This design was run with modified .lib files in place of the original ASAP7 PDK's. Gate delays, capacitances and power were changed (see the excerpt below), so these are not the results of the original ASAP7. The PDK's .lef, .gds and wire RC files are unchanged.

[config.mk]
export PLATFORM = asap7
export DESIGN_NAME = filter_multicast_controller
export DESIGN_NICKNAME = d
export VERILOG_FILES = /design/src/rtl/noc_pkg.sv /design/src/rtl/sync_fifo.sv /design/src/rtl/filter_multicast_controller.sv
export SDC_FILE = /design/constraint.sdc
export NUM_CORES = 1
export LEC_CHECK = 0
export ABC_AREA = 1
export BC_NLDM_LIB_FILES = /design/modified/asap7sc7p5t_AO_RVT_FF_nldm_211120.lib /design/modified/asap7sc7p5t_INVBUF_RVT_FF_nldm_220122.lib /design/modified/asap7sc7p5t_OA_RVT_FF_nldm_211120.lib /design/modified/asap7sc7p5t_SIMPLE_RVT_FF_nldm_211120.lib /design/modified/asap7sc7p5t_SEQ_RVT_FF_nldm_220123.lib
export BUFFER_PORTS_ARGS = -buffer_cell BUFx4_ASAP7_75t_R
export CAP_MARGIN = 30
export CORE_AREA = 3 3 12.9 13.1
export CORNER = BC
export DETAILED_ROUTE_END_ITERATION = 16
export DIE_AREA = 0 0 15.9 16.1
export PLACE_DENSITY = 0.88
export SYNTH_ARGS = -nofsm -noshare
export SYNTH_HDL_FRONTEND = slang
export SYNTH_SLANG_ARGS = --single-unit
[constraint.sdc]
# times in ps, capacitances in fF
create_clock -name clk -period 250 [get_ports clk]
set_clock_uncertainty 5 [all_clocks]
set_input_delay 12.5 -clock clk [delete_from_list [all_inputs] [get_ports clk]]
set_output_delay 12.5 -clock clk [all_outputs]
set_load 1 [all_outputs]
[src/rtl/noc_pkg.sv]
// Shared types and constants for the NoC filter multicast controller.
// The state encoding and the broadcast tag live here so every block uses the same values.
package noc_pkg;

  typedef enum logic [1:0] {
    ST_IDLE,
    ST_ACTIVE,
    ST_DRAIN,
    ST_DONE
  } ctrl_state_e;

  // A tag of all ones addresses every row (or column); slice it to the tag width in use.
  localparam int unsigned TAG_MAX_WIDTH = 32;
  localparam logic [TAG_MAX_WIDTH-1:0] TAG_WILDCARD = '1;

endpackage

[src/rtl/sync_fifo.sv]
// Single-clock FIFO with registered storage; the head entry is read directly from the array.
// DEPTH must be a power of two and at least 2.
module sync_fifo #(
  parameter int WIDTH = 16,
  parameter int DEPTH = 2
) (
  input  logic             clk,
  input  logic             reset,
  input  logic             push,
  input  logic [WIDTH-1:0] push_data,
  input  logic             pop,
  output logic [WIDTH-1:0] pop_data,
  output logic             full,
  output logic             empty
);

  localparam int AW = $clog2(DEPTH);
  localparam logic [AW:0] PTR_ONE = 1;

  logic [WIDTH-1:0] mem [DEPTH];
  logic [AW:0]      wr_ptr;
  logic [AW:0]      rd_ptr;

  logic do_push;
  logic do_pop;

  assign do_push = push && !full;
  assign do_pop  = pop && !empty;

  always_ff @(posedge clk) begin
    if (!reset) begin
      wr_ptr <= '0;
      rd_ptr <= '0;
    end else begin
      if (do_push) wr_ptr <= wr_ptr + PTR_ONE;
      if (do_pop)  rd_ptr <= rd_ptr + PTR_ONE;
    end
  end

  // NOTE: storage is deliberately left out of reset; the pointers alone decide which entries are live.
  always_ff @(posedge clk) begin
    if (do_push) mem[wr_ptr[AW-1:0]] <= push_data;
  end

  // The extra pointer bit tells a wrapped (full) buffer apart from an empty one.
  assign empty    = (wr_ptr == rd_ptr);
  assign full     = (wr_ptr[AW] != rd_ptr[AW]) && (wr_ptr[AW-1:0] == rd_ptr[AW-1:0]);
  assign pop_data = mem[rd_ptr[AW-1:0]];

endmodule

[src/rtl/filter_multicast_controller.sv]
// Accepts tagged filter-weight packets, keeps those addressed to this row/column (or broadcast),
// buffers them toward the PE and counts deliveries for one configured pass.
module filter_multicast_controller
  import noc_pkg::*;
#(
  parameter int DATA_WIDTH    = 16,
  parameter int ROW_TAG_WIDTH = 4,
  parameter int COL_TAG_WIDTH = 4,
  parameter int FIFO_DEPTH    = 2,
  parameter int CNT_WIDTH     = 8
) (
  input  logic                     clk,
  input  logic                     reset,
  input  logic                     cfg_load,
  input  logic [ROW_TAG_WIDTH-1:0] cfg_row_id,
  input  logic [COL_TAG_WIDTH-1:0] cfg_col_id,
  input  logic [CNT_WIDTH-1:0]     cfg_expected,
  input  logic                     in_valid,
  output logic                     in_ready,
  input  logic [DATA_WIDTH-1:0]    in_data,
  input  logic [ROW_TAG_WIDTH-1:0] in_row_tag,
  input  logic [COL_TAG_WIDTH-1:0] in_col_tag,
  output logic                     out_valid,
  input  logic                     out_ready,
  output logic [DATA_WIDTH-1:0]    out_data,
  output logic                     busy,
  output logic                     done,
  output logic [CNT_WIDTH-1:0]     match_count
);

  localparam logic [CNT_WIDTH-1:0]     CNT_ONE  = 1;
  localparam logic [ROW_TAG_WIDTH-1:0] ROW_WILD = TAG_WILDCARD[ROW_TAG_WIDTH-1:0];
  localparam logic [COL_TAG_WIDTH-1:0] COL_WILD = TAG_WILDCARD[COL_TAG_WIDTH-1:0];

  ctrl_state_e              state;
  logic [ROW_TAG_WIDTH-1:0] row_id_q;
  logic [COL_TAG_WIDTH-1:0] col_id_q;
  logic [CNT_WIDTH-1:0]     expected_q;
  logic                     busy_q;
  logic                     done_q;

  logic                  is_match;
  logic                  target_reached;
  logic                  accept_ready;
  logic                  fifo_push;
  logic                  fifo_pop;
  logic                  fifo_full;
  logic                  fifo_empty;
  logic [DATA_WIDTH-1:0] head_data;

  assign is_match       = ((in_row_tag == row_id_q) || (in_row_tag == ROW_WILD)) &&
                          ((in_col_tag == col_id_q) || (in_col_tag == COL_WILD));
  assign target_reached = (match_count == expected_q);

  // Once the target count is reached nothing more is taken, so the count can never overshoot.
  // Fullness is judged before any same-cycle pop, keeping in_ready independent of out_ready.
  assign accept_ready = (state == ST_ACTIVE) && !target_reached && (!is_match || !fifo_full);
  assign fifo_push    = in_valid && accept_ready && is_match;
  assign fifo_pop     = out_valid && out_ready;

  sync_fifo #(
    .WIDTH (DATA_WIDTH),
    .DEPTH (FIFO_DEPTH)
  ) u_fifo (
    .clk       (clk),
    .reset     (reset),
    .push      (fifo_push),
    .push_data (in_data),
    .pop       (fifo_pop),
    .pop_data  (head_data),
    .full      (fifo_full),
    .empty     (fifo_empty)
  );

  // Handshake and status outputs are forced low while reset is asserted, before the first edge lands.
  assign in_ready  = reset && accept_ready;
  assign out_valid = reset && !fifo_empty;
  assign out_data  = out_valid ? head_data : '0;
  assign busy      = reset && busy_q;
  assign done      = reset && done_q;

  always_ff @(posedge clk) begin
    if (!reset) begin
      state       <= ST_IDLE;
      row_id_q    <= '0;
      col_id_q    <= '0;
      expected_q  <= '0;
      match_count <= '0;
      busy_q      <= 1'b0;
      done_q      <= 1'b0;
    end else begin
      done_q <= 1'b0;
      unique case (state)
        ST_IDLE: begin
          if (cfg_load) begin
            row_id_q    <= cfg_row_id;
            col_id_q    <= cfg_col_id;
            expected_q  <= cfg_expected;
            match_count <= '0;
            busy_q      <= 1'b1;
            state       <= ST_ACTIVE;
          end
        end
        ST_ACTIVE: begin
          if (fifo_push) match_count <= match_count + CNT_ONE;
          if (target_reached) state <= ST_DRAIN;
        end
        ST_DRAIN: begin
          if (fifo_empty) begin
            done_q <= 1'b1;
            state  <= ST_DONE;
          end
        end
        ST_DONE: begin
          busy_q <= 1'b0;
          state  <= ST_IDLE;
        end
        default: state <= ST_IDLE;
      endcase
    end
  end

endmodule

[asap7_excerpts/config.mk]
# From asap7/config.mk (excerpt)
# The design's config.mk overrides what is set with ?=.
export DONT_USE_CELLS          = *x1p*_ASAP7* *xp*_ASAP7*
export DONT_USE_CELLS          += SDF* ICG*
export IO_PLACER_H             ?= M4
export IO_PLACER_V             ?= M5
export MIN_ROUTING_LAYER       ?= M2
export MIN_CLK_ROUTING_LAYER   ?= M4
export MAX_ROUTING_LAYER       ?= M7
[asap7_excerpts/tech.lef]
# From asap7/lef/asap7_tech_1x_201209.lef (excerpt)
LAYER M1
  TYPE ROUTING ;
  DIRECTION VERTICAL ;
  PITCH 0.036 ;
  WIDTH 0.018 ;
END M1
LAYER M2
  TYPE ROUTING ;
  DIRECTION HORIZONTAL ;
  WIDTH 0.018 ;
  PITCH 0.045 0.036 ;
END M2
LAYER M3
  TYPE ROUTING ;
  DIRECTION VERTICAL ;
  PITCH 0.036 ;
  WIDTH 0.018 ;
END M3
LAYER M4
  TYPE ROUTING ;
  DIRECTION HORIZONTAL ;
  PITCH 0.048 ;
  WIDTH 0.024 ;
END M4
LAYER M5
  TYPE ROUTING ;
  DIRECTION VERTICAL ;
  PITCH 0.048 ;
  WIDTH 0.024 ;
END M5
LAYER M6
  TYPE ROUTING ;
  DIRECTION HORIZONTAL ;
  PITCH 0.064 ;
  WIDTH 0.032 ;
END M6
LAYER M7
  TYPE ROUTING ;
  DIRECTION VERTICAL ;
  PITCH 0.064 ;
  WIDTH 0.032 ;
  TYPE ROUTING ;
  DIRECTION VERTICAL ;
END M7
# From asap7/lef/asap7sc7p5t_28_R_1x_220121a.lef (excerpt)
SITE asap7sc7p5t
  CLASS CORE ;
  SIZE 0.054 BY 0.270 ;
END asap7sc7p5t
[asap7_excerpts/setRC.tcl]
# From asap7/setRC.tcl (excerpt)
# Resistance in kohm and capacitance in fF, per um of wire. Final timing uses extracted values instead.
set_layer_rc -layer M2 -resistance 4.62311E-02 -capacitance 1.84542E-01
set_layer_rc -layer M3 -resistance 3.63251E-02 -capacitance 1.53955E-01
set_layer_rc -layer M4 -resistance 2.03083E-02 -capacitance 1.89434E-01
set_layer_rc -layer M5 -resistance 1.93005E-02 -capacitance 1.71593E-01
set_layer_rc -layer M6 -resistance 1.18619E-02 -capacitance 1.76146E-01
set_layer_rc -layer M7 -resistance 1.25311E-02 -capacitance 1.47030E-01
set_wire_rc -signal -resistance 3.23151E-02 -capacitance 1.73323E-01
set_wire_rc -clock -resistance 5.13971E-02 -capacitance 1.44549E-01
[asap7_excerpts/modified/cells.lib]
/* modified .lib (not the original values) */
/* Excerpt of the modified library that the flow read. Cells: for some kinds of gate, the type with
   the most total area after synthesis (run 1). Some cells of the worst setup path after synthesis
   (run 1) are included. Some of that path's arcs have their delay table, with only the index points
   near the path's slews and loads. Of an arc's conditions, only those that set its delay on the
   path are kept. Further tables are examples, with their first few index points only. Units and
   nominal conditions, the same in each file, are given once. Everything else is left out. */
/* /design/modified/asap7sc7p5t_AO_RVT_FF_nldm_211120.lib (modified) */
library (asap7sc7p5t_AO_RVT_FF_nldm_211120) {
  delay_model : table_lookup;
  capacitive_load_unit (1,ff);
  leakage_power_unit : "1pW";
  time_unit : "1ps";
  voltage_unit : "1V";
  nom_voltage : 0.77;
  lu_table_template (delay_template_7x7_x1) {
    variable_1 : input_net_transition;
    variable_2 : total_output_net_capacitance;
  }
  cell (AO21x1_ASAP7_75t_R) {
    area : 0.08748;
    leakage_power () {
      value : 98.4181;
    }
    pin (Y) {
      direction : output;
      function : "(A1 * A2) + (B)";
      max_capacitance : 46.08;
    }
    pin (A1) {
      direction : input;
      capacitance : 0.682009;
    }
    pin (A2) {
      direction : input;
      capacitance : 0.69759;
    }
    pin (B) {
      direction : input;
      capacitance : 0.697909;
    }
  }
  cell (AOI21x1_ASAP7_75t_R) {
    area : 0.11664;
    pin (Y) {
      direction : output;
      function : "(!A1 * !B) + (!A2 * !B)";
      max_capacitance : 23.04;
      timing () {
        related_pin : "B";
        timing_sense : negative_unate;
        timing_type : combinational;
        when : "(A1 * !A2)";
        cell_rise (delay_template_7x7_x1) {
          index_1 ("10, 20");
          index_2 ("1.44, 2.88, 5.76");
          values ( \
            "8.11232, 10.8772, 16.3356", \
            "10.2525, 13.2325, 18.7156" \
          );
        }
      }
    }
    pin (A1) {
      direction : input;
      capacitance : 1.36377;
    }
    pin (A2) {
      direction : input;
      capacitance : 1.19875;
    }
    pin (B) {
      direction : input;
      capacitance : 1.36578;
    }
  }
}
/* /design/modified/asap7sc7p5t_INVBUF_RVT_FF_nldm_220122.lib (modified) */
library (asap7sc7p5t_INVBUF_RVT_FF_nldm_211120) {
  lu_table_template (delay_template_7x7_x1) {
    variable_1 : input_net_transition;
    variable_2 : total_output_net_capacitance;
  }
  cell (BUFx2_ASAP7_75t_R) {
    area : 0.0729;
    leakage_power () {
      value : 83.4995;
    }
    pin (Y) {
      direction : output;
      function : "A";
      max_capacitance : 92.16;
    }
    pin (A) {
      direction : input;
      capacitance : 0.617435;
    }
  }
  cell (BUFx6f_ASAP7_75t_R) {
    area : 0.1458;
    pin (Y) {
      direction : output;
      function : "A";
      max_capacitance : 184.32;
      timing () {
        related_pin : "A";
        timing_sense : positive_unate;
        timing_type : combinational;
        cell_rise (delay_template_7x7_x1) {
          index_1 ("10, 20, 40, 80");
          index_2 ("2.88, 5.76, 11.52");
          values ( \
            "14.0307, 15.8898, 19.093", \
            "16.8194, 18.7001, 21.9172", \
            "20.64, 22.5733, 25.871", \
            "25.5947, 27.6428, 31.0506" \
          );
        }
      }
    }
    pin (A) {
      direction : input;
      capacitance : 1.42648;
    }
  }
  cell (INVx1_ASAP7_75t_R) {
    area : 0.04374;
    leakage_power () {
      value : 49.5766;
    }
    pin (Y) {
      direction : output;
      function : "!A";
      max_capacitance : 46.08;
    }
    pin (A) {
      direction : input;
      capacitance : 0.881994;
    }
  }
  cell (INVx3_ASAP7_75t_R) {
    area : 0.0729;
    pin (Y) {
      direction : output;
      function : "!A";
      max_capacitance : 92.16;
      timing () {
        related_pin : "A";
        timing_sense : negative_unate;
        timing_type : combinational;
        cell_fall (delay_template_7x7_x1) {
          index_1 ("10, 20, 40");
          index_2 ("2.88, 5.76, 11.52, 23.04");
          values ( \
            "8.73929, 12.1486, 18.1373, 30.2662", \
            "11.12, 15.6187, 22.5615, 34.6303", \
            "14.0084, 20.0648, 29.3165, 43.4441" \
          );
        }
      }
    }
    pin (A) {
      direction : input;
      capacitance : 2.52769;
    }
  }
}
/* /design/modified/asap7sc7p5t_OA_RVT_FF_nldm_211120.lib (modified) */
library (asap7sc7p5t_OA_RVT_FF_nldm_211120) {
  lu_table_template (delay_template_7x7_x1) {
    variable_1 : input_net_transition;
    variable_2 : total_output_net_capacitance;
  }
  cell (OAI21x1_ASAP7_75t_R) {
    area : 0.11664;
    leakage_power () {
      value : 96.1533;
    }
    pin (Y) {
      direction : output;
      function : "(!A1 * !A2) + (!B)";
      max_capacitance : 46.08;
      timing () {
        related_pin : "A1";
        timing_sense : negative_unate;
        timing_type : combinational;
        cell_rise (delay_template_7x7_x1) {
          index_1 ("5, 10");
          index_2 ("0.72, 1.44, 2.88");
          values ( \
            "7.77658, 9.73084, 13.5119", \
            "9.31211, 11.2357, 15.0284" \
          );
        }
      }
    }
    pin (A1) {
      direction : input;
      capacitance : 1.53662;
    }
    pin (A2) {
      direction : input;
      capacitance : 1.33786;
    }
    pin (B) {
      direction : input;
      capacitance : 1.70982;
    }
  }
}
/* /design/modified/asap7sc7p5t_SIMPLE_RVT_FF_nldm_211120.lib (modified) */
library (asap7sc7p5t_SIMPLE_RVT_FF_nldm_250407) {
  lu_table_template (delay_template_7x7) {
    variable_1 : input_net_transition;
    variable_2 : total_output_net_capacitance;
  }
  power_lut_template (power_template_7x7) {
    variable_1 : input_transition_time;
    variable_2 : total_output_net_capacitance;
  }
  cell (AND3x1_ASAP7_75t_R) {
    area : 0.08748;
    cell_leakage_power : 79.9581;
    leakage_power () {
      value : 79.9581;
    }
    pin (Y) {
      direction : output;
      function : "(A * B * C)";
      max_capacitance : 46.08;
      timing () {
        related_pin : "A";
        timing_sense : positive_unate;
        timing_type : combinational;
        cell_rise (delay_template_7x7) {
          index_1 ("5, 10, 20");
          index_2 ("0.72, 1.44");
          values ( \
            "15.7137, 18.2676", \
            "16.9664, 19.5061", \
            "19.4497, 22.0027" \
          );
        }
      }
    }
    pin (A) {
      direction : input;
      capacitance : 0.810119;
    }
    pin (B) {
      direction : input;
      capacitance : 0.759434;
    }
    pin (C) {
      direction : input;
      capacitance : 0.800317;
    }
  }
  cell (NAND2x1_ASAP7_75t_R) {
    area : 0.08748;
    cell_leakage_power : 86.1669;
    leakage_power () {
      value : 86.1669;
    }
    pin (Y) {
      direction : output;
      function : "(!A) + (!B)";
      max_capacitance : 46.08;
      timing () {
        related_pin : "B";
        timing_sense : negative_unate;
        timing_type : combinational;
        cell_fall (delay_template_7x7) {
          index_1 ("10, 20");
          index_2 ("0.72, 1.44, 2.88");
          values ( \
            "4.90953, 6.35701, 8.74246", \
            "5.94591, 7.86735, 10.9208" \
          );
        }
      }
      internal_power () {
        related_pin : "B";
        rise_power (power_template_7x7) {
          index_1 ("5, 10");
          index_2 ("0.72, 1.44");
          values ( \
            "0.31079, 0.339794", \
            "0.283459, 0.308623" \
          );
        }
      }
    }
    pin (A) {
      direction : input;
      capacitance : 1.07898;
    }
    pin (B) {
      direction : input;
      capacitance : 1.08055;
    }
  }
  cell (NOR2x1_ASAP7_75t_R) {
    area : 0.08748;
    cell_leakage_power : 43.5793;
    leakage_power () {
      value : 43.5793;
    }
    pin (Y) {
      direction : output;
      function : "(!A * !B)";
      max_capacitance : 46.08;
      internal_power () {
        related_pin : "B";
        rise_power (power_template_7x7) {
          index_1 ("5, 10");
          index_2 ("0.72, 1.44, 2.88");
          values ( \
            "0.431255, 0.441221, 0.449237", \
            "0.420174, 0.428439, 0.439331" \
          );
        }
      }
    }
    pin (A) {
      direction : input;
      capacitance : 1.24196;
    }
    pin (B) {
      direction : input;
      capacitance : 1.25878;
    }
  }
  cell (NOR2x2_ASAP7_75t_R) {
    area : 0.1458;
    pin (Y) {
      direction : output;
      function : "(!A * !B)";
      max_capacitance : 92.16;
      timing () {
        related_pin : "B";
        timing_sense : negative_unate;
        timing_type : combinational;
        cell_rise (delay_template_7x7) {
          index_1 ("20, 40");
          index_2 ("1.44, 2.88, 5.76, 11.52");
          values ( \
            "8.14662, 10.5935, 14.5552, 21.1904", \
            "10.2452, 13.4172, 18.6032, 26.6751" \
          );
        }
      }
    }
    pin (A) {
      direction : input;
      capacitance : 2.40347;
    }
    pin (B) {
      direction : input;
      capacitance : 2.5383;
    }
  }
  cell (XNOR2x2_ASAP7_75t_R) {
    area : 0.16038;
    cell_leakage_power : 223.829;
    leakage_power () {
      value : 223.829;
    }
    pin (Y) {
      direction : output;
      function : "(A * B) + (!A * !B)";
      max_capacitance : 92.16;
      timing () {
        related_pin : "A";
        timing_sense : non_unate;
        timing_type : combinational;
        cell_rise (delay_template_7x7) {
          index_1 ("5, 10, 20");
          index_2 ("1.44, 2.88, 5.76");
          values ( \
            "19.2838, 21.3925, 25.1784", \
            "20.3584, 22.4721, 26.2541", \
            "22.239, 24.35, 28.1418" \
          );
        }
      }
    }
    pin (A) {
      direction : input;
      capacitance : 1.645;
    }
    pin (B) {
      direction : input;
      capacitance : 1.5418;
    }
  }
}
/* /design/modified/asap7sc7p5t_SEQ_RVT_FF_nldm_220123.lib (modified) */
library (asap7sc7p5t_SEQ_RVT_FF_nldm_220123) {
  lu_table_template (delay_template_7x7) {
    variable_1 : input_net_transition;
    variable_2 : total_output_net_capacitance;
  }
  power_lut_template (passive_power_template_7x1) {
    variable_1 : input_transition_time;
  }
  cell (DFFHQNx1_ASAP7_75t_R) {
    area : 0.2916;
    leakage_power () {
      value : 189.879;
    }
    pin (QN) {
      direction : output;
      function : "IQN";
      max_capacitance : 46.08;
      timing () {
        related_pin : "CLK";
        timing_sense : non_unate;
        timing_type : rising_edge;
        cell_rise (delay_template_7x7) {
          index_1 ("5, 10");
          index_2 ("2.88, 5.76, 11.52");
          values ( \
            "39.9809, 48.5505, 63.5513", \
            "41.4279, 50.0167, 65.0299" \
          );
        }
      }
    }
    pin (CLK) {
      direction : input;
      capacitance : 0.605532;
      internal_power () {
        when : "(!D * !QN)";
        fall_power (passive_power_template_7x1) {
          index_1 ("5, 10, 20");
          values ( \
            "0.58395, 0.579237, 0.575042" \
          );
        }
      }
    }
    pin (D) {
      direction : input;
      capacitance : 0.720766;
    }
    ff (IQN,IQNN) {
      clocked_on : "CLK";
      next_state : "!D";
    }
  }
}
# results with the modified .lib
; Word level (Yosys, flattened, before mapping)
; Memory sizes are Yosys's and may differ from the RTL's. A register that Yosys moved wholly into a read port is not among the register bits.
; Index checks and enable logic that the tools add are counted.
[word_totals]
mem_count = 1
word_cells = 71
output_inout_bits = 28
input_bits = 45
register_bits = 32
ramBits = 32
[memory_table]
columns = name, words, width, rd, rd_clocked_by_memory_dff, wr, line
row1 = u_fifo.mem, 2, 16, 1, 1, 1, sync_fifo.sv:20  ; logic [WIDTH-1:0] mem [DEPTH];
[classes]
mux = 15
n_eq_ne = 15
reduce_logical = 28
n_addsub = 3
[ops]
columns = cell, count
row1 = 16-bit two-way mux, 1
row2 = 8-bit two-way mux, 2
row3 = 8-bit one-hot mux with 2 select lines, 1
row4 = 1-bit logical AND, 13
row5 = "8-bit by 1-bit adder with 8-bit output, second input constant", 1
row6 = 4-bit == test, 2
row7 = "4-bit == test, second input constant", 2
row8 = 8-bit == test, 1
row9 = 2-bit one-hot mux with 4 select lines, 1
row10 = 1-bit two-way mux, 6
row11 = 2-bit two-way mux, 3
row12 = 2-bit AND reduction, 3
row13 = 3-bit AND reduction, 2
row14 = "2-bit by 1-bit adder with 2-bit output, second input constant", 2
row15 = "2-bit == test, second input constant", 2
row16 = 1-bit logical NOT, 4
row17 = "2-bit by 1-bit != test with 1-bit output, second input constant", 2
row18 = "2-bit != test, second input constant", 2
row19 = 2-bit nonzero test, 2
row20 = 1-bit logical OR, 3
row21 = "2-bit by 1-bit == test with 1-bit output, second input constant", 1
row22 = 2-bit == test, 1
row23 = 2-bit logical NOT, 1
row24 = 1-bit one-hot mux with 2 select lines, 1
row25 = 2 further kinds, 2

; Longest topological paths before layout
; Gate-level depths: netlist (run 1).
[depth]
ltp_word = 11
depth_mapped = 10
depth_no_buf = 10

; Hierarchy
; A second synthesis (run 1) with hierarchy kept.
[unflattened]
cells_unflattened = 468
area_unflattened_um2 = 56.483
[modules_own_cells]
columns = module, n_inst, seq_area_each_um2, area_each_um2, cells_per_inst
row1 = sync_fifo, 1, 10.789, 28.854, 242
row2 = filter_multicast_controller, 1, 8.165, 27.629, 226

; Worst setup path before layout (run 1)
; No wires, ideal clock.
[synth_path]
path_kind = register to register
start = register state[1]
end = memory u_fifo.mem[0][6]
synth_period_minus_slack_ps = 220.6
t_arrival_ps = 201.2
n_path_buf = 1
slack_ps = 29.4
path_stages_with_launch = 11
required_time_ps = 230.6
setup_time_ps = 14.4
path_cell_list = DFFHQNx1 -> INVx2 -> NOR2x2 -> INVx3 -> AO21x1 -> AOI21x1 -> NAND2x2 -> NOR2x2 -> BUFx6f -> NAND2x1 -> NAND2x1
[synth_via]
elab_chain_cells = 8
[synth_lines]
columns = item, line
row1 = "start, declared", filter_multicast_controller.sv:35  ; ctrl_state_e state;
row2 = "start signal, assigned", filter_multicast_controller.sv:84  ; state <= ST_IDLE;
row3 = "start signal, assigned", filter_multicast_controller.sv:101  ; state <= ST_ACTIVE;
row4 = "start signal, assigned", filter_multicast_controller.sv:106  ; if (target_reached) state <= ST_DRAIN;
row5 = 2-bit by 1-bit == test with 1-bit output, filter_multicast_controller.sv:57  ; assign accept_ready = (state == ST_ACTIVE) && !target_reached && (!is_match || !fifo_full);
row6 = 1-bit logical AND (2 in a row), filter_multicast_controller.sv:57
row7 = 1-bit logical AND (2 in a row), filter_multicast_controller.sv:58  ; assign fifo_push = in_valid && accept_ready && is_match;
row8 = 1-bit logical AND, sync_fifo.sv:27  ; assign do_push = push && !full;
row9 = 1-bit two-way mux, sync_fifo.sv:42  ; if (do_push) mem[wr_ptr[AW-1:0]] <= push_data;
row10 = 1-bit two-way mux (not written as such), sync_fifo.sv:42
row11 = "end, declared", sync_fifo.sv:20
; Every way passes these cells.

; Worst setup path after layout (run 1)
[layout_path]
start = register match_count[6]
end = output port in_ready
[layout_via]
elab_chain_cells = 5
[layout_lines]
columns = item, line
row1 = "start, declared", filter_multicast_controller.sv:28  ; output logic [CNT_WIDTH-1:0] match_count
row2 = "start signal, assigned", filter_multicast_controller.sv:105  ; if (fifo_push) match_count <= match_count + CNT_ONE;
row3 = 8-bit == test, filter_multicast_controller.sv:53  ; assign target_reached = (match_count == expected_q);
row4 = 1-bit logical NOT, filter_multicast_controller.sv:57
row5 = 1-bit logical AND (2 in a row), filter_multicast_controller.sv:57
row6 = 1-bit logical AND, filter_multicast_controller.sv:76  ; assign in_ready = reset && accept_ready;
row7 = "end, declared", filter_multicast_controller.sv:19  ; output logic in_ready,
; Every way passes these cells.

; Use of the excerpt's cells after synthesis (run 1)
[synth_cell_usage]
columns = cell_type, count, total_area_um2
row1 = DFFHQNx1, 65, 18.954
row2 = NAND2x1, 101, 8.835
row3 = NOR2x1, 54, 4.724
row4 = OAI21x1, 33, 3.849
row5 = AO21x1, 38, 3.324
row6 = XNOR2x2, 18, 2.887
row7 = AOI21x1, 18, 2.100
row8 = INVx1, 48, 2.100
row9 = AND3x1, 21, 1.837
row10 = BUFx2, 17, 1.239
row11 = NOR2x2, 3, 0.437
row12 = BUFx6f, 2, 0.292
row13 = INVx3, 1, 0.073
row14 = types not in the excerpt (11), 38, 4.082
row15 = total, 457, 54.733

; Cell delays on the worst setup path before layout (run 1)
; No wires, ideal clock.
[synth_launch]
path_kind = register to register
launch_clock_arrival_ps = 0.0
[synth_arcs]
columns = cell_type, pins, edge_in_out, in_slew_ps, load_cap_fF, cell_delay_ps, out_arrival_ps
row1 = DFFHQNx1, CLK -> QN, rise -> rise, 0.0, 5.43, 46.1, 46.1
row2 = INVx2, A -> Y, rise -> fall, 37.7, 3.58, 18.5, 64.6
row3 = NOR2x2, B -> Y, fall -> rise, 22.8, 4.85, 13.8, 78.4
row4 = INVx3, A -> Y, rise -> fall, 18.5, 8.51, 18.3, 96.7
row5 = AO21x1, B -> Y, fall -> fall, 24.1, 2.73, 18.1, 114.8
row6 = AOI21x1, B -> Y, fall -> rise, 12.4, 4.80, 15.1, 129.9
row7 = NAND2x2, B -> Y, rise -> fall, 24.6, 12.19, 17.5, 147.4
row8 = NOR2x2, B -> Y, fall -> rise, 26.7, 7.90, 18.5, 165.9
row9 = BUFx6f, A -> Y, rise -> rise, 28.2, 10.79, 23.1, 189.1
row10 = NAND2x1, B -> Y, rise -> fall, 16.1, 1.08, 6.4, 195.5
row11 = NAND2x1, B -> Y, fall -> rise, 8.1, 0.72, 5.7, 201.2
[synth_capture]
t_arrival_ps = 201.2
required_time_ps = 230.6
slack_ps = 29.4

# results with the modified .lib
==> results of run 1 <==
-- synth_stat cells, types with 2 or more instances --
cell	count
NAND2x1	101
DFFHQNx1	65
NOR2x1	54
INVx1	48
AO21x1	38
OAI21x1	33
AND3x1	21
AND2x2	20
AOI21x1	18
XNOR2x2	18
BUFx2	17
XOR2x2	5
BUFx3	3
NOR2x2	3
BUFx6f	2
INVx2	2
OA21x2	2
-- path summary, 6_finish.rpt --
path / from / end / depth (start not counted)
max: match_count[6]$_SDFFE_PN0P_ / in_ready / 7
min: in_data[13] / u_fifo.mem[1][13]$_DFFE_PP_ / 5
max reg2reg: match_count[6]$_SDFFE_PN0P_ / u_fifo.mem[0][8]$_DFFE_PP_ / 10
min reg2reg: busy_q$_SDFFE_PN0P_ / busy_q$_SDFFE_PN0P_ / 2
-- logic make-up after synthesis --
kind of cell    count (synthesis)  share of synthesized area [%]
simple gates                  202                           32.9
compound gates                 94                           18.3
buf+inv                        73                           7.46
flops                          65                           34.6
xor+xnor                       23                           6.74
-- layout by cell type (no fill, tap or decap) --
master and instances:
AO22x1 1, DFFHQNx2 3, NAND2x1 100, AO31x2 1
XOR2x2 5, AND2x2 20, NAND2x2 2, AOI211x1 1
AND4x1 1, OAI21x1 33, AO21x1 38, BUFx6f 4
NOR2x2 3, NAND3x1 1, INVx1 48, NOR2x1 54
AOI21x1 18, INVx3 1, BUFx3 6, BUFx4 72
BUFx2 111, AND3x1 21, BUFx4f 2, INVx2 2
OA21x2 2, DFFHQNx1 62, XNOR2x2 18
-- layout make-up --
cell class	instances	share of cell area, %
Tap cell	72	2.92
Sequential cell	65	26.4
Clock buffer	14	1.54
Multi-Input combinational cell	319	44.2
Inverter	51	3.18
Timing Repair Buffer	181	21.8
-- per-layer routing --
metal	share of wire, %	global-route usage (%)	wire, um
M5	4.7	2.23	58
M7	0	0	0
M6	0	0	0
M4	12	3.37	149
M3	50	12.2	620
M2	33	10.9	407
-- worst max-delay path: stages, from the launching register on --
cell      delay (ps)
DFFHQNx1          52
XNOR2x2           28
NAND2x1            7
NOR2x1            12
AO21x1            17
AOI21x1           16
AND2x2            17
BUFx4             19
-- stage by stage --
stage / power, W / util [%]
2_1_floorplan: 0.000517 / -
3_3_place_gp: 0.000563 / 66.4
3_5_place_dp: 0.000566 / 66.4
4_1_cts: 0.000825 / 74.9
5_1_grt: 0.000852 / 75.3
6_report: 0.000828 / 75.3
-- flip-flops by register name, indices dropped and copies added, names as in the netlist, named ones only --
signal         count
u_fifo.mem        32
expected_q         8
match_count        8
col_id_q           4
row_id_q           4
state              2
u_fifo.rd_ptr      2
u_fifo.wr_ptr      2
busy_q             1
done_q             1
-- report_power, final --
group | switching [W] | total, W | internal, W
Sequential | 0.0000178 | 0.000358 | 0.000340
Combinational | 0.000113 | 0.000231 | 0.000118
Clock | 0.000146 | 0.000239 | 0.0000936
-- timing repair --
| item | CTS | global route |
|---|---|---|
| setup buffers | 0 | 1 |
| gates cloned | 0 | 0 |
| endpoints found under the hold margin | 50 | 4 |
| resized for setup | 2 | 2 |
| hold buffers | 95 | 4 |
| setup endpoints to repair | 7 | 1 |
==> results by group, run 1 <==
Finish
  – Post-Layout Inst Area: between 70 and 80 sq um
  – Area of the multi-input gates: ~32 sq um
  – Ratio of cells with drive above 1 in the final layout: about two fifths
  – Area added between synthesis and finish: 31.4%
  – Fin cells: roughly 700
  – Seq. cell area: between 15 and 20 sq um
  – N_diodes: 0
  – Filler Cell Count: about 440
  – Nets: 672

Floorplanning
  – Core footprint: 95.5 sq um
  – Boundary pin count: between 70 and 80
  – Die outline width: 15.9 um
  – Initial Util: approximately 57%
  – Die ar.: between 200 and 300 sq um
  – Cell Rows: 36
  – Die height: about 16 um

Pwr
  – Maximum VDD drop: 0.00410 V
  – LEAKAGE: between 50 and 60 nW
  – Total power per unit cell area: approximately 12000 nW/um^2

Setup path
  – WP data required: approximately 230 ps
  – CP Capture Type: output pin
  – Register-to-register setup slack: ~21 ps
  – Crit path max fanout: 4
  – Crit path DAT: 222 ps
  – Critical path type: flop to output pin
  – Critical Path Start Type: flop

Clocking
  – CTS tree: done
  – Later-pin clock latency in the skew report: between 50 and 60 ps
  – H-tree depth: 3
  – # clock sinks: 65
  – Total CTS buffers: 9
  – Clk Tree Root Cell: BUFx2
  – Clk buf depth: 2
  – Clock transition at path regs: between 20 and 30 ps

Route
  – WL/cell: around 1.8 um
  – Antenna viol nets, final: 0
  – First-pass DRT Iterations: 4
  – Vias: ~4300
  – Via-to-Cell Ratio: around 6.1
  – Residual DRC count: 0
  – Detailed Route Iter0 Violations: just under 90
  – Routed wire length: 1.24 mm

Placed design
  – Place WS: 19.0 ps
  – Hpwl dp: between 800 and 900 um
  – Placed Area: ~63 sq um
  – Placed cell count: ~590
  – Gpl congestion: about 0.54
  – Number of port buffers: just over 70

Min path
  – Hold Crit Class: input pin to flop

Timing
  – RSZ-0062 raised after global routing: false
  – Final hold viol count: 0
  – Worst-Margin Slew: around 110 ps
  – Final worst-path cycle share: a little over nine tenths
  – Final setup violation count: 0
  – Slew Limit Headroom: 64.4%
  – Hold slack: about 2.7 ps
  – Setup TNS: 0 ps
  – Final Max Slew Viols: 0
  – Tmin final: ~240 ps
  – Worst Slack Setup Final: approximately 10 ps
  – FMAX: around 4200 MHz

Logic synthesis
  – Ys async rst share: 0%
  – YS warnings: 1
  – Sequential fraction of the synthesis area: 34.6%
  – Synth top area cells: DFFHQNx1 35%, NAND2x1 16%, NOR2x1 8.6%
  – Distinct cells, synth: 24
  – Mapped Nets: around 500
  – Synth Register Bits: 65
  – Mapped Cells: roughly 460
  – Mapped Avg Cell Area: around 0.12 sq um
  – Top cell type's share of synthesized area: roughly a third
  – Top_reg_cell synth: DFFHQNx1
  – Area leader, netlist: DFFHQNx1
  – Cell Area, Synth: 54.7 sq um

Run
  – Max_cap viols: 0

Global routing
  – Total grt overflow: 0
  – First-pass GRT wire length: around 2 mm
  – Vias in the first global route: approximately 4200
  – GRT Overall Usage: 5.92%
  – Largest net degree at the start of global routing: between 40 and 50

Run status
  – Status: finished clean
(Power assumes the default switching activity.)
==> inputs of run 2 (changes only) <==
- CORE_AREA: 3 3 12.9 13.1 -> 3 3 13.1 13.3
- DIE_AREA: 0 0 15.9 16.1 -> 0 0 16.1 16.3
- GPL_ROUTABILITY_DRIVEN: not set -> 0
- PLACE_DENSITY: 0.88 -> 0.87
- SYNTH_HIERARCHICAL: not set -> 1
- SYNTH_MINIMUM_KEEP_SIZE: not set -> 0
# results with the modified .lib
==> run 2 against run 1 <==
Power rose by 1.3%. Count of clock-buffer cells in the layout fell by 1. Area after synthesis rose by 3.2%. Non-clock buffer count fell by 6. Maximum frequency fell by 1.4%. Critical path depth rose by 4. Clock power rose by 3%. Worst hold slack improved by 2.3 ps. Worst setup slack got worse by 3.4 ps. Global-route usage fell by 0.28 points.
==> results by group, run 2 <==
Placed design
  – Placed cell count: 609 (was 588)
  – Hpwl dp: 879 um (was 859 um)
  – Number of port buffers: 72 (unchanged)

Floorplanning
  – Boundary pin count: 73 (unchanged)
  – Core footprint: 100 sq um (was 95.5 sq um)
  – Die height: 16.3 um (was 16.1 um)
  – Die ar.: 262 sq um (was 256 sq um)
  – Die outline width: 16.1 um (was 15.9 um)
  – Cell Rows: 37 (was 36)
  – Initial Util: 56.3% (was 57.3%)

Timing
  – Final Max Slew Viols: 0 (unchanged)
  – FMAX: 4110 MHz (was 4170 MHz)
  – Final worst-path cycle share: 97.2% (was 95.9%)
  – Tmin final: 243 ps (was 240 ps)
  – Final hold viol count: 0 (unchanged)
  – Worst-Margin Slew: 111 ps (was 114 ps)
  – RSZ-0062 raised after global routing: true (was false)
  – Final setup violation count: 0 (unchanged)
  – Slew Limit Headroom: 65.4% (was 64.4%)
  – Setup TNS: 0 ps (unchanged)

Clocking
  – Clock transition at path regs: 30 ps (was 26 ps)
  – Later-pin clock latency in the skew report: 54 ps (was 51 ps)
  – # clock sinks: 65 (unchanged)
  – Total CTS buffers: 9 (unchanged)
  – CTS tree: done (unchanged)
  – H-tree depth: 3 (unchanged)
  – Clk Tree Root Cell: BUFx2 (unchanged)
  – Clk buf depth: 2 (unchanged)

Route
  – Routed wire length: 1.25 mm (was 1.24 mm)
  – Via-to-Cell Ratio: 5.97 (was 6.10)
  – Residual DRC count: 0 (unchanged)
  – Detailed Route Iter0 Violations: 59 (was 89)
  – Vias: 4245 (was 4282)
  – Antenna viol nets, final: 0 (unchanged)
  – First-pass DRT Iterations: 3 (was 4)
  – WL/cell: 1.76 um (about the same)

Logic synthesis
  – Synth Register Bits: 65 (unchanged)
  – Cell Area, Synth: 56.5 sq um (was 54.7 sq um)
  – Sequential fraction of the synthesis area: 33.6% (was 34.6%)
  – Area leader, netlist: DFFHQNx1 (unchanged)
  – Most instantiated cells after synthesis: 68 x INVx1, 68 x NAND2x1, 65 x DFFHQNx1, 65 x NOR2x1, 39 x AOI21x1 (was 101 x NAND2x1, 65 x DFFHQNx1, 54 x NOR2x1, 48 x INVx1, 38 x AO21x1)
  – Ys async rst share: 0% (unchanged)
  – YS warnings: 33 (was 1)
  – Top cell type's share of synthesized area: 33.6% (was 34.6%)
  – Mapped Avg Cell Area: 0.121 sq um (was 0.120 sq um)
  – Distinct cells, synth: 31 (was 24)
  – Mapped Cells: 468 (was 457)
  – Mapped Nets: 513 (was 502)
  – Top_reg_cell synth: DFFHQNx1 (unchanged)
  – Synth top area cells: DFFHQNx1 34%, NAND2x1 11%, NOR2x1 10% (was DFFHQNx1 35%, NAND2x1 16%, NOR2x1 8.6%)

Setup path
  – Crit path DAT: 284 ps (was 222 ps)
  – CP Capture Type: flop (was output pin)
  – R2R cell count: 11 (was 10)
  – Critical Path Start Type: flop (unchanged)
  – WP data required: 291 ps (was 233 ps)
  – Critical path type: flop to flop (was flop to output pin)
  – Crit path max fanout: 7 (was 4)

Global routing
  – GRT busiest layer: M3 (unchanged)
  – M3 usage in global routing: 11.3% (was 12.2%)
  – M4 Usage GRT: 3.19% (was 3.37%)
  – First-pass GRT wire length: 1.92 mm (was 1.96 mm)
  – GRT Overall Usage: 5.63% (was 5.92%)
  – Total grt overflow: 0 (unchanged)
  – Largest net degree at the start of global routing: 33 (was 41)
  – Vias in the first global route: 4073 (was 4199)
  – M2 GRT Util: 10.4% (was 10.9%)

Finish
  – Area added between synthesis and finish: 29.5% (was 31.4%)
  – Filler Cell Count: 432 (was 435)
  – Nets: 677 (was 672)
  – Commonest cells after routing, fill and taps aside: 94 x BUFx2, 72 x BUFx4, 68 x NAND2x1, 67 x INVx1, 65 x NOR2x1 (was 111 x BUFx2, 100 x NAND2x1, 72 x BUFx4, 62 x DFFHQNx1, 54 x NOR2x1)
  – Fin util: 72.9% (was 75.3%)
  – Largest register FFs: 32 (unchanged)
  – Most common cell after layout, fill and taps aside: BUFx2 (unchanged)
  – Ratio of cells with drive above 1 in the final layout: 39.4% (was 40.0%)
  – N_diodes: 0 (unchanged)
  – Fin cells: 711 (was 702)

Min path
  – Hold path depth: 5 (unchanged)
  – Hold Crit Class: input pin to flop (unchanged)

Run
  – Max_cap viols: 0 (unchanged)

Pwr
  – LEAKAGE: 56.4 nW (was 55.4 nW)
  – Maximum VDD drop: 0.00499 V (was 0.00410 V)
  – Total power per unit cell area: 11500 nW/um^2 (about the same)

Run status
  – Status: finished clean (unchanged)
==> run 2: cell types whose count changed in the layout (fill, tap and decap cells not counted), sizes merged, moves of 3 or more <==
cell	delta
AND3	+3
AOI21	+21
BUF	-7
INV	+25
NAND2	-30
NAND3	+16
NOR2	+11
OAI21	-32
==> run 2: worst paths after layout <==
| path | slack (ps) | start | endpoint |
|---|---|---|---|
| worst max register to register | 7 | u_fifo/rd_ptr[1]$_SDFFE_PN0P_ | u_fifo/mem[0][6]$_DFFE_PP_ |
| worst min-delay path | 5 | in_data[11] | u_fifo/mem[0][11]$_DFFE_PP_ |
| worst max-delay path | 7 | u_fifo/rd_ptr[1]$_SDFFE_PN0P_ | u_fifo/mem[0][6]$_DFFE_PP_ |
| worst min register to register | 39 | busy_q$_SDFFE_PN0P_ | busy_q$_SDFFE_PN0P_ |
==> run 2: cell families after synthesis <==
logic type,synth area share (%)
AOI/OAI and AO/OA,15.4
xor gates and xnor gates,6.58
buffers and inverters,9.96
DFF,33.6
and+or+nand+nor,34.5
==> run 2: metrics by stage <==
step                worst slack [ps]  power, W  cell area (sq um)  hold slack (ps)
floorplan                       5.13  0.000524               56.5             10.3
global placement                17.0  0.000570               65.4             32.3
detailed placement              12.8  0.000573               65.4             32.6
CTS                             4.17  0.000835               72.2           0.0189
global route                   -2.11  0.000865               73.1           -0.268
finish                          6.94  0.000838               73.1             4.91
==> run 2: area by class of cell <==
cell class                      instances  area, sq um  area share, %
Multi-Input combinational cell        308         31.9           43.6
Clock inverter                          3        0.190          0.259
Timing Repair Buffer                  175         15.4           21.0
Tap cell                               74         2.16           2.95
Clock buffer                           13        0.991           1.36
Inverter                               73         3.51           4.81
Sequential cell                        65         19.0           26.0
==> run 2: repair_timing <==
| action | 4_1_cts | 5_1_grt |
|---|---|---|
| hold buffers | 70 | 12 |
| resized for setup | 8 | 2 |
| setup buffers | 3 | 0 |
| setup endpoints to repair | 16 | 10 |
| cloned | 1 | 0 |
| pin swaps | 1 | 0 |
| hold endpoints to repair | 52 | 15 |
==> run 2: power breakdown <==
part / leakage [nW] / switching, W / internal [W] / total, W
sequential: 13.6 / 0.0000175 / 0.000339 / 0.000357
clock: 0.758 / 0.000157 / 0.0000881 / 0.000245
combinational: 42.0 / 0.000116 / 0.000119 / 0.000236
==> run 2: worst max-delay path: stages (launching register included) <==
cell	delay, ps
DFFHQNx2	46
BUFx3	22
XOR2x1	22
AND2x2	21
AOI21x1	10
AND2x2	18
INVx1	13
AOI21x1	15
BUFx3	27
NAND3x1	6
BUFx2	17
NAND2x1	7
==> run 2: metal layers <==
metal,up-vias,share of wire (%),wire [um]
M1,1764,-,-
M2,2191,33,419
M3,230,48,605
M4,60,12,148
M5,0,6.2,77
M6,0,0,0
M7,-,0,0
==> inputs of run 3 (changes only) <==
- CORE_AREA: 3 3 13.1 13.3 -> 3 3 12.9 13.1
- DIE_AREA: 0 0 16.1 16.3 -> 0 0 15.9 16.1
- PLACE_DENSITY: 0.87 -> 0.9
- clock period: 250 -> 280 ps (I/O delays scaled with it)
# results with the modified .lib
==> run 3 against run 2 <==
Flip-flop and latch count is the same. Global-route usage hardly changed. Sequential power decreased by 10%. Critical endpoint is now out_data[8]. Largest cell class unchanged. Highest routed layer unchanged.
==> results by group, run 3 (synthesis results as in run 2) <==
Finish
  – Ratio of cells with drive above 1 in the final layout: 36.3% (was 39.4%)
  – Area of the multi-input gates: 31.9 sq um (unchanged)
  – Seq. cell area: 19.0 sq um (about the same)
  – Filler Cell Count: 453 (was 432)
  – Largest register FFs: 32 (unchanged)
  – Area added between synthesis and finish: 25.8% (was 29.5%)
  – N_diodes: 0 (unchanged)
  – Fin util: 74.4% (was 72.9%)
  – Nets: 649 (was 677)
  – Most common cell after layout, fill and taps aside: BUFx2 (unchanged)
  – Commonest cells after routing, fill and taps aside: 76 x BUFx2, 72 x BUFx4, 68 x NAND2x1, 67 x INVx1, 65 x NOR2x1 (was 94 x BUFx2, 72 x BUFx4, 68 x NAND2x1, 67 x INVx1, 65 x NOR2x1)

Run status
  – Status: finished clean (unchanged)

Setup path
  – Critical path type: flop to output pin (was flop to flop)
  – WP data required: 261 ps (was 291 ps)
  – CP cell instances: XNOR2x2 -> AND2x2 -> INVx3 -> BUFx6f -> AND3x1 -> BUFx4 (was BUFx3 -> XOR2x1 -> AND2x2 -> AOI21x1 -> AND2x2 -> INVx1 -> AOI21x1 -> BUFx3 -> NAND3x1 -> BUFx2 -> NAND2x1)
  – Critical Path Start Type: flop (unchanged)
  – Crit path DAT: 248 ps (was 284 ps)
  – Slowest cell on the critical path: DFFHQNx2 (unchanged)
  – Crit path max fanout: 11 (was 7)
  – Max incr delay on CP: 51 ps (was 46 ps)
  – CP Capture Type: output pin (was flop)

Floorplanning
  – Cell Rows: 36 (was 37)
  – Die height: 16.1 um (was 16.3 um)
  – Die ar.: 256 sq um (was 262 sq um)
  – Boundary pin count: 73 (unchanged)
  – Die outline width: 15.9 um (was 16.1 um)
  – Initial Util: 59.1% (was 56.3%)
  – Core footprint: 95.5 sq um (was 100 sq um)

Route
  – Antenna viol nets, final: 0 (unchanged)
  – Via-to-Cell Ratio: 5.96 (was 5.97)
  – Detailed Route Iter0 Violations: 97 (was 59)
  – WL/cell: 1.72 um (was 1.76 um)
  – First-pass DRT Iterations: 3 (unchanged)
  – Routed wire length: 1.17 mm (was 1.25 mm)
  – Residual DRC count: 0 (unchanged)
  – Vias: 4061 (was 4245)

Timing
  – Final hold viol count: 0 (unchanged)
  – FMAX: between 3000 and 4000 MHz
  – Final setup violation count: 0 (unchanged)
  – Worst-Margin Slew: 98.2 ps (was 111 ps)
  – Tmin final: 267 ps
  – Final Max Slew Viols: 0 (unchanged)
  – Slew Limit Headroom: 69.3% (was 65.4%)
  – Setup TNS: 0 ps (unchanged)
  – RSZ-0062 raised after global routing: false (was true)
  – Final worst-path cycle share: between 90 and 100%

Clocking
  – H-tree depth: 3 (unchanged)
  – CTS tree: done (unchanged)
  – Later-pin clock latency in the skew report: 53 ps (was 54 ps)
  – Clk Tree Root Cell: BUFx2 (unchanged)
  – Clock transition at path regs: 30 ps (about the same)
  – # clock sinks: 65 (unchanged)
  – Clk buf depth: 2 (unchanged)
  – Setup bufs post-CTS: 0 (was 3)
  – Total CTS buffers: 9 (unchanged)

Global routing
  – Largest net degree at the start of global routing: 40 (was 33)
  – Vias in the first global route: 4077 (was 4073)
  – First-pass GRT wire length: 1.87 mm (was 1.92 mm)
  – Total grt overflow: 0 (unchanged)
  – GRT Overall Usage: 5.59% (was 5.63%)

Pwr
  – Total power per unit cell area: 11100 nW/um^2 (was 11500 nW/um^2)
  – Maximum VDD drop: 0.00469 V (was 0.00499 V)
  – LEAKAGE: 54.5 nW (was 56.4 nW)

Placed design
  – Number of port buffers: 72 (unchanged)
  – Hpwl dp: 878 um (was 879 um)

Min path
  – Hold Crit Class: input pin to flop (unchanged)

Run
  – Max_cap viols: 0 (unchanged)
[run 3: cell count changes in the layout (fill, tap and decap cells not counted)]
cell | previous run | this run
BUFx2 | 94 | 76
BUFx3 | 17 | 8
BUFx4f | 2 | 0
DFFHQNx1 | 62 | 64
DFFHQNx2 | 3 | 1
BUFx24 | 0 | 1
BUFx6f | 3 | 2
INVx4 | 2 | 3
[run 3: worst max-delay path, delay by kind of cell, from the launching register on]
family | cells | cell delay [ps]
XOR/XNOR | 1 | 35
buffers and inverters | 3 | 62
flip-flops | 1 | 51
AND/OR/NAND/NOR | 2 | 45
[run 3: final cells by class]
type,instances,area share (%)
well taps,72,2.95
flip-flops and latches,65,26.7
multi-input cells,308,44.9
clock inverters,4,0.390
repair buffers,147,18.4
clock buffers,12,1.74
inverters,73,4.94
[run 3: routing by layer]
layer  global-route usage, %  share of wire (%)  vias to the layer above  wire [um]
M3                      11.5                 49                      174        570
M2                      10.5                 35                     2127        405
M1                         -                  -                     1709          -
M4                      3.29                 11                       51        127
M7                         0                  0                        -          0
M5                      1.98                5.6                        0         66
M6                         0                  0                        0          0
[run 3: final timing paths]
path	startpoint	end	slack [ps]	depth (start not counted)
worst min-delay path	out_ready	u_fifo/rd_ptr[1]$_SDFFE_PN0P_	2	6
worst max register to register	state[1]$_SDFFE_PN0P_	u_fifo/mem[1][11]$_DFFE_PP_	33	11
worst max-delay path	u_fifo/rd_ptr[0]$_SDFFE_PN0P_	out_data[8]	13	6
worst min register to register	busy_q$_SDFFE_PN0P_	busy_q$_SDFFE_PN0P_	39	2
[run 3: report_power, final]
group	leakage (nW)	switching (W)	internal (W)
clock	1.17	0.000150	0.000121
sequential	13.5	0.0000176	0.000303
combinational	39.9	0.0000990	0.0000982
[run 3: stage by stage]
stage	setup WS (ps)	total power (W)	instances	area [sq um]	hold slack, ps
after floorplan	35.1	0.000467	468	56.5	11.8
after global placement	42.9	0.000504	600	64.8	33.7
after detailed placement	39.6	0.000506	600	64.8	34.1
after CTS	3.50	0.000789	680	71.0	0.558
after global routing	3.53	0.000811	681	71.1	1.42
final	12.7	0.000789	681	71.1	1.69
[run 3: repair_timing]
action / CTS / global route
endpoints found under the hold margin: 48 / 1
hold buffers: 64 / 1
endpoints found under the setup margin: 11 / 11
gates resized for setup: 1 / 2
